### src/rtl/mackerel_bus_ack.sv
// mackerel_bus_ack: 68000 DTACK generator with per-region wait states and BERR watchdog
module mackerel_bus_ack #(
    parameter int ROM_WAIT     = 2,
    parameter int RAM_WAIT     = 0,
    parameter int BERR_TIMEOUT = 64,
    parameter int CNT_W        = 8
) (
    input  logic       CLK,
    input  logic       RST,
    input  logic       AS,
    input  logic       ROMEN,
    input  logic [3:0] RAMEN,
    input  logic       MFPEN,
    input  logic       IACK,
    input  logic       DTACK_MFP,
    output logic       DTACK,
    output logic       BERR,
    output logic [7:0] BERR_COUNT
);
    typedef enum logic [1:0] {IDLE, WAIT, ACK, FAULT} state_t;
    typedef enum logic [1:0] {C_NONE, C_ROM, C_RAM, C_MFP} cls_t;

    localparam logic [CNT_W-1:0] ROM_W = CNT_W'(ROM_WAIT);
    localparam logic [CNT_W-1:0] RAM_W = CNT_W'(RAM_WAIT);
    localparam logic [CNT_W-1:0] TMO   = CNT_W'(BERR_TIMEOUT);

    state_t           state, state_n;
    cls_t             cls, cls_n, cls_in;
    logic [CNT_W-1:0] cnt, cnt_n, start_w, cur_w;
    logic             start_mem, cur_mem, done, dtack_d, berr_d, fault_entry;

    // State, class, counter and registered outputs
    always_ff @(posedge CLK or negedge RST) begin
        if (!RST) begin
            state      <= IDLE;
            cls        <= C_NONE;
            cnt        <= '0;
            DTACK      <= 1'b1;
            BERR       <= 1'b1;
            BERR_COUNT <= 8'd0;
        end else begin
            state      <= state_n;
            cls        <= cls_n;
            cnt        <= cnt_n;
            DTACK      <= dtack_d;
            BERR       <= berr_d;
            BERR_COUNT <= BERR_COUNT + {7'd0, fault_entry && BERR_COUNT != 8'hFF};
        end
    end

    // Next state: classify at cycle start, then wait for ack, timeout or abort
    always_comb begin
        cls_in    = !IACK ? C_MFP : !ROMEN ? C_ROM : (RAMEN != 4'hF) ? C_RAM : !MFPEN ? C_MFP : C_NONE;
        start_mem = cls_in == C_ROM || cls_in == C_RAM;
        start_w   = cls_in == C_ROM ? ROM_W : RAM_W;
        cur_mem   = cls == C_ROM || cls == C_RAM;
        cur_w     = cls == C_ROM ? ROM_W : RAM_W;
        done      = cur_mem ? cnt == cur_w : cls == C_MFP && !DTACK_MFP;
        state_n   = state;
        cls_n     = cls;
        cnt_n     = cnt;
        case (state)
            IDLE: begin
                cls_n   = AS ? cls : cls_in;
                cnt_n   = AS ? '0 : CNT_W'(1);
                state_n = AS ? IDLE : (start_mem && start_w == '0) ? ACK : WAIT;
            end
            WAIT: begin
                state_n = AS ? IDLE : done ? ACK : cnt == TMO ? FAULT : WAIT;
                cnt_n   = AS ? '0 : cnt == TMO ? cnt : cnt + CNT_W'(1);
            end
            ACK:     state_n = AS ? IDLE : ACK;
            default: state_n = AS ? IDLE : FAULT;
        endcase
    end

    // Output decode from the next state so the pins change on the deciding edge
    always_comb begin
        dtack_d     = state_n != ACK;
        berr_d      = state_n != FAULT;
        fault_entry = state_n == FAULT && state != FAULT;
    end
endmodule
### config.mk
export PLATFORM = ihp-sg13g2
export DESIGN_NAME = mackerel_bus_ack
export DESIGN_NICKNAME = d
export VERILOG_FILES = /design/src/rtl/mackerel_bus_ack.sv
export SDC_FILE = /design/constraint.sdc
export NUM_CORES = 1
export LEC_CHECK = 0
export BUFFER_PORTS_ARGS = -buffer_cell sg13g2_buf_2
export CAP_MARGIN = 20
export CORE_ASPECT_RATIO = 0.9
export CORE_MARGIN = 22
export CORE_UTILIZATION = 48
export CTS_CLUSTER_DIAMETER = 30
export CTS_CLUSTER_SIZE = 5
export DETAILED_ROUTE_END_ITERATION = 10
export PLACE_DENSITY = 0.78
export SLEW_MARGIN = 15
export SYNTH_ARGS = -nofsm -noshare
export SYNTH_HDL_FRONTEND = slang
export SYNTH_SLANG_ARGS = --single-unit
export TNS_END_PERCENT = 10
### constraint.sdc
create_clock -name CLK -period 1.14 [get_ports CLK]
set_input_delay 0.114 -clock CLK [delete_from_list [all_inputs] [get_ports CLK]]
set_output_delay 0.114 -clock CLK [all_outputs]
set_load 0.02 [all_outputs]
; After elaboration in Yosys (flattened, before gate mapping)
; Index checks and enable logic that the tools add are counted.
[totals]
romBits = 0
mem_bits_rw = 0
reg_bits = 22
mem_count = 0
inputBits = 11
latchBits = 0
word_cells = 56
[classes]
muxes = 19
reduce_logical = 12
bitwise_logic = 1
order_cmp = 0
mul = 0
n_div = 0
shifts = 0
addsub = 2
eq_ne = 16
[op_table]
columns = cell, count
row1 = $mux 2, 13
row2 = $mux 8, 2
row3 = $pmux 8 s2, 1
row4 = $eq 2x2->1 const B, 5
row5 = $add 8x1->8, 1
row6 = $add 8x1->8 const B, 1
row7 = $eq 8x2->1, 1
row8 = $eq 8x7->1 const B, 1
row9 = $logic_not 8->1, 1
row10 = $ne 8x8->1 const B, 1
row11 = $eq 2x1->1 const B, 3
row12 = $ne 2x2->1 const B, 3
row13 = $pmux 2 s3, 1
row14 = $logic_and 1x1->1, 4
row15 = $ne 4x4->1 const B, 1
row16 = $reduce_and 2->1, 2
row17 = $ne 3x3->1 const B, 1
row18 = $logic_not 2->1, 1
row19 = $logic_or 1x1->1, 2
row20 = $mux 1, 2
row21 = $reduce_bool 2->1, 1
row22 = $logic_not 1->1, 1
row23 = $not 1->1, 1

; Depth between registers and ports, before layout
[depth]
ltp_word = 15
ltp_mapped = 8
depth_no_buf = 6

; Worst setup path before layout
; Ideal clock, no wire load.
[synth_path]
path_kind = register to register
from = register cnt[4]
to = register BERR_COUNT[1]
path_stages_with_launch = 8
synth_period_minus_slack_ns = 1.182
required_time_ns = 1.015
arrival_time_ns = 1.057
setup_slack_ns = -0.042
cell_sequence = dfrbpq_1 -> or4_1 -> nor4_2 -> nor3_1 -> o21ai_1 -> buf_4 -> nand4_1 -> xnor2_1
[synth_between]
elab_chain_len = 9
elab_cells_between_ends = 11
cone_classes = 1 x add/sub / 3 x eq/ne / 5 x mux / 2 x reduce/logical
[synth_lines]
columns = element, line_no
row1 = from (decl), 29  ; logic [CNT_W-1:0] cnt, cnt_n, start_w, cur_w;
row2 = from (signal assigned), 44  ; cnt <= cnt_n;
row3 = $eq 8x7->1 / $eq 8x2->1 (equally long branches), "69, 58"
row4 = $mux 2 / $mux 1 (equally long branches), "69, 58"
row5 = $mux 2 (*) (2 in a row), 69  ; state_n = AS ? IDLE : done ? ACK : cnt == TMO ? FAULT : WAIT;
row6 = $pmux 2 s3 (*), 62  ; case (state)
row7 = net state_n[1], 27  ; state_t state, state_n;
row8 = $eq 2x2->1 (*), 81  ; fault_entry = state_n == FAULT && state != FAULT;
row9 = $logic_and 1x1->1 (*), 81
row10 = $logic_and 1x1->1 (*), 47  ; BERR_COUNT <= BERR_COUNT + {7'd0, fault_entry && BERR_COUNT != 8'hFF};
row11 = $add 8x1->8 (*), 47
row12 = to (signal assigned), 47
row13 = to (decl), 18  ; output logic [7:0] BERR_COUNT
; Mark *: on every way through the listed nets, which the timed path passes. The rest lies on a longest branch.
; A chain may end at the register's enable or synchronous reset.

; Final worst setup path
[layout_path]
from = register cnt[7]
to = register BERR_COUNT[7]
[layout_between]
elab_chain_len = 9
elab_cells_between_ends = 11
cone_classes = 1 x add/sub / 3 x eq/ne / 5 x mux / 2 x reduce/logical
[layout_lines]
columns = element, line_no
row1 = $eq 8x2->1 / $eq 8x7->1 (equally long branches), "58, 69"
row2 = $mux 1 / $mux 2 (equally long branches), "58, 69"
row3 = $mux 2 (*) (2 in a row), 69
row4 = $pmux 2 s3 (*), 62
row5 = $eq 2x2->1 (*), 81
row6 = $logic_and 1x1->1 (*), 81
row7 = $logic_and 1x1->1 (*), 47
row8 = $add 8x1->8 (*), 47
; Every way passes the cells marked *; elsewhere a longest branch is shown, timed or not.

==> out/qor.yml <==
status: "finished with violations"
violations: "negative setup slack"
dp.final_hpwl_um: 3186
grt_pass1_wl_um: 6379
synth.ff_latch_count: 22
post-route-period-util: 1.131
grt.busiest_layer: "Metal2"
critPathCaptureType: "register"
cts_made_buffers: 5
ir_worst_vdd_uv: 9330
p_per_area_nw_per_um2: 975.5
taps: 0
layout.core_utilization: 0.6106
hold_violations: 0
cts_tree: "done"
crit_path_top_delay_cell: "or4_1"
cp.required_ns: 1.23
ant_nets: 0
max_cap_violations: 0
seq_power_share: 0.574
drv_slew: 0
grt_util_metal3: 0.06870
fillers: 226
globalRoutemetal2Util: 0.1371
fin_hold_ws_ns: 0.09639
initial_core_util: 0.4948
synth-seq-area-share: 0.5247
die_y_um: 106.1
cts_root_buf: "buf_2"
syn-cell-area_um2: 2054
worstPathArrival_ns: 1.38
hp-class: "input pin to register"
p_switching_mw: 0.6840
pin_count: 21
final_layout_size_suffix_gt1_frac: 0.2151
intPower_mw: 1.788
grt_max_degree: 9
start_kind: "register"
syn_inst: 115
design.core.area_um2: 4151
tightest_slew_ns: 0.2918
slew_headroom: 0.8836
drv_fanout: 0
final.min_clock_period_ns: 1.290
dieArea_um2: 11980
portBuffers: 20
r2r_slack_ns: -0.15
synth_fp_nets: 126
max_stage_delay_ns: 0.24
ys_types: 26
wl_um: 3873
use_metal4: 0
drt_first_pass_iters: 4
die_w_um: 113.0
p_comb_frac: 0.324
drt_iter0_markers: 106
crit_chain: "or4_1, nor4_2, nor3_1, o21ai_1, buf_2, buf_1, and2_1, a21o_1"
globalRouteOverflowTotal: 0
clock_skew_ns: 0.006662
path_max_fanout: 4
clock_path_buffers: 2
via_count: 1038
grt.total_usage: 0.04909
antennaDiodeCount: 0
place_congestion: 0.5009
remaining_drc_errors: 0
p_sw_frac: 0.2766
insertion_delay_ns: 0.20
rows: 16
ctsHoldBuffers: 0
max_freq_ghz: 0.7753
cts_max_level: 2
rsz0062_at_grt: "yes"
clk_pin_slew_worst_paths_ns: 0.07
setup_violations: 9
area_growth_pct: 23.41
fin_nets: 183
grt_pass1_vias: 1017
cts.sinks: 22
syn_area_per_cell_um2: 17.86
wl_per_cell_um: 22.52
avgViaCountPerCell: 6.035
synth_warnings: 1
p_leak_nw: 112.5
criticalPathCategory: "register to register"
pwr-share-clk: 0.102
antenna_found_initial: 0
layout_setup_ws_ns: -0.1498
[stage by stage]
| step | area, µm² | power (mW) | TNS (ns) | instances | setup slack, ns |
|---|---|---|---|---|---|
| after detailed placement | 2442 | 2.184 | -1.003 | 164 | -0.1503 |
| final | 2535 | 2.473 | -1.081 | 172 | -0.1498 |
| after global routing | 2535 | 2.599 | -2.447 | 172 | -0.2937 |
| after CTS | 2522 | 2.465 | -1.063 | 171 | -0.1640 |
| after floorplan | 2054 | 1.876 | 0 | 115 | 0.005877 |
| after global placement | 2442 | 2.146 | -0.5203 | 164 | -0.09603 |
[flip-flops by register name, indices dropped and copies added, names as in the netlist]
signal	cells
cnt	8
state	2
BERR	1
BERR_COUNT	8
DTACK	1
cls	2
[logic make-up (layout without fill, tap and decap cells)]
| family | after synthesis | after routing | share of synthesized area |
|---|---|---|---|
| multiplexers | 2 | 2 | 0.01767 |
| flip-flops | 22 | 22 | 0.5247 |
| AND/OR/NAND/NOR | 58 | 58 | 0.2756 |
| XOR/XNOR | 14 | 14 | 0.09894 |
| AO/OA/AOI/OAI | 11 | 11 | 0.05389 |
| buffers and inverters | 8 | 65 | 0.02915 |
[area by class of cell]
cell class              count  area [µm²]  area share
flip-flops and latches     22        1083      0.4273
multi-input cells          85       921.7      0.3636
repair buffers             53       446.3      0.1761
clock buffers               5       45.36     0.01790
inverters                   5       27.22     0.01074
clock inverters             2       10.89    0.004295
[path summary, 6_finish.rpt]
check                               from            end  cells after the start
setup / recovery                  cnt[7]  BERR_COUNT[7]                      8
hold / removal                     ROMEN         cls[1]                      3
setup reg to reg                  cnt[7]  BERR_COUNT[7]                      8
hold reg to reg            BERR_COUNT[7]  BERR_COUNT[7]                      1
max in group asynchronous            RST         cls[1]                      2
min in group asynchronous            RST  BERR_COUNT[6]                      1
[metal layers]
metal	routed length, µm	part of all wire
Metal3	1502	0.39
Metal5	0	0
Metal2	2161	0.56
Metal4	210	0.054
[timing repair]
item,in CTS,in global routing
setup buffers,0,1
pin swaps,5,2
resized for setup,5,3
endpoints found under the setup margin,10,11
[power groups by stage]
| stage | clock network [mW] | registers, mW | logic (mW) |
|---|---|---|---|
| 6_report | 0.253 | 1.42 | 0.801 |
| 5_1_grt | 0.281 | 1.44 | 0.876 |
| 4_1_cts | 0.260 | 1.41 | 0.793 |
| 3_5_place_dp | 0 | 1.43 | 0.757 |
| 3_3_place_gp | 0 | 1.42 | 0.726 |
| 2_1_floorplan | 0 | 1.46 | 0.418 |
[cells in the mapped netlist]
library cell / n / area (µm²)
dfrbpq_1: 22 / 1078
nor2_1: 10 / 72.58
xnor2_1: 10 / 145.2
nand4_1: 9 / 97.98
and2_1: 6 / 54.43
nand2_1: 6 / 43.55
nor2b_1: 6 / 54.43
o21ai_1: 6 / 54.43
inv_1: 5 / 27.22
and3_1: 4 / 50.80
nand3_1: 4 / 36.29
xor2_1: 4 / 58.06
a21o_1: 3 / 38.10
nor3_1: 3 / 27.22
a21oi_1: 2 / 18.14
buf_2: 2 / 18.14
mux2_1: 2 / 36.29
nand3b_1: 2 / 25.40
nor4_1: 2 / 21.77
and4_1: 1 / 14.52
buf_4: 1 / 14.52
nand2b_1: 1 / 9.072
nor4_2: 1 / 21.77
or2_1: 1 / 9.072
or3_1: 1 / 12.70
or4_1: 1 / 14.52
[layout by cell type (no fill, tap or decap), types with 2 or more instances in the layout]
master,Yosys,layout
buf_2,2,30
buf_1,0,27
dfrbpq_1,22,19
xnor2_1,10,10
nor2_1,10,10
nand4_1,9,9
inv_1,5,7
nand2_1,6,6
o21ai_1,6,6
and2_1,6,5
nor2b_1,6,5
and3_1,4,4
nand3_1,4,4
xor2_1,4,4
nor3_1,3,3
a21o_1,3,3
dfrbpq_2,0,3
nand3b_1,2,2
nor4_1,2,2
a21oi_1,2,2
mux2_1,2,2
[worst max-delay path, delay by kind of cell (launching register included)]
kind	cells	cell delay, ns
buffers and inverters	2	0.21
DFF	1	0.20
and+or+nand+nor	4	0.52
AOI/OAI and AO/OA	2	0.26
Power figures use the tool's default switching activity.
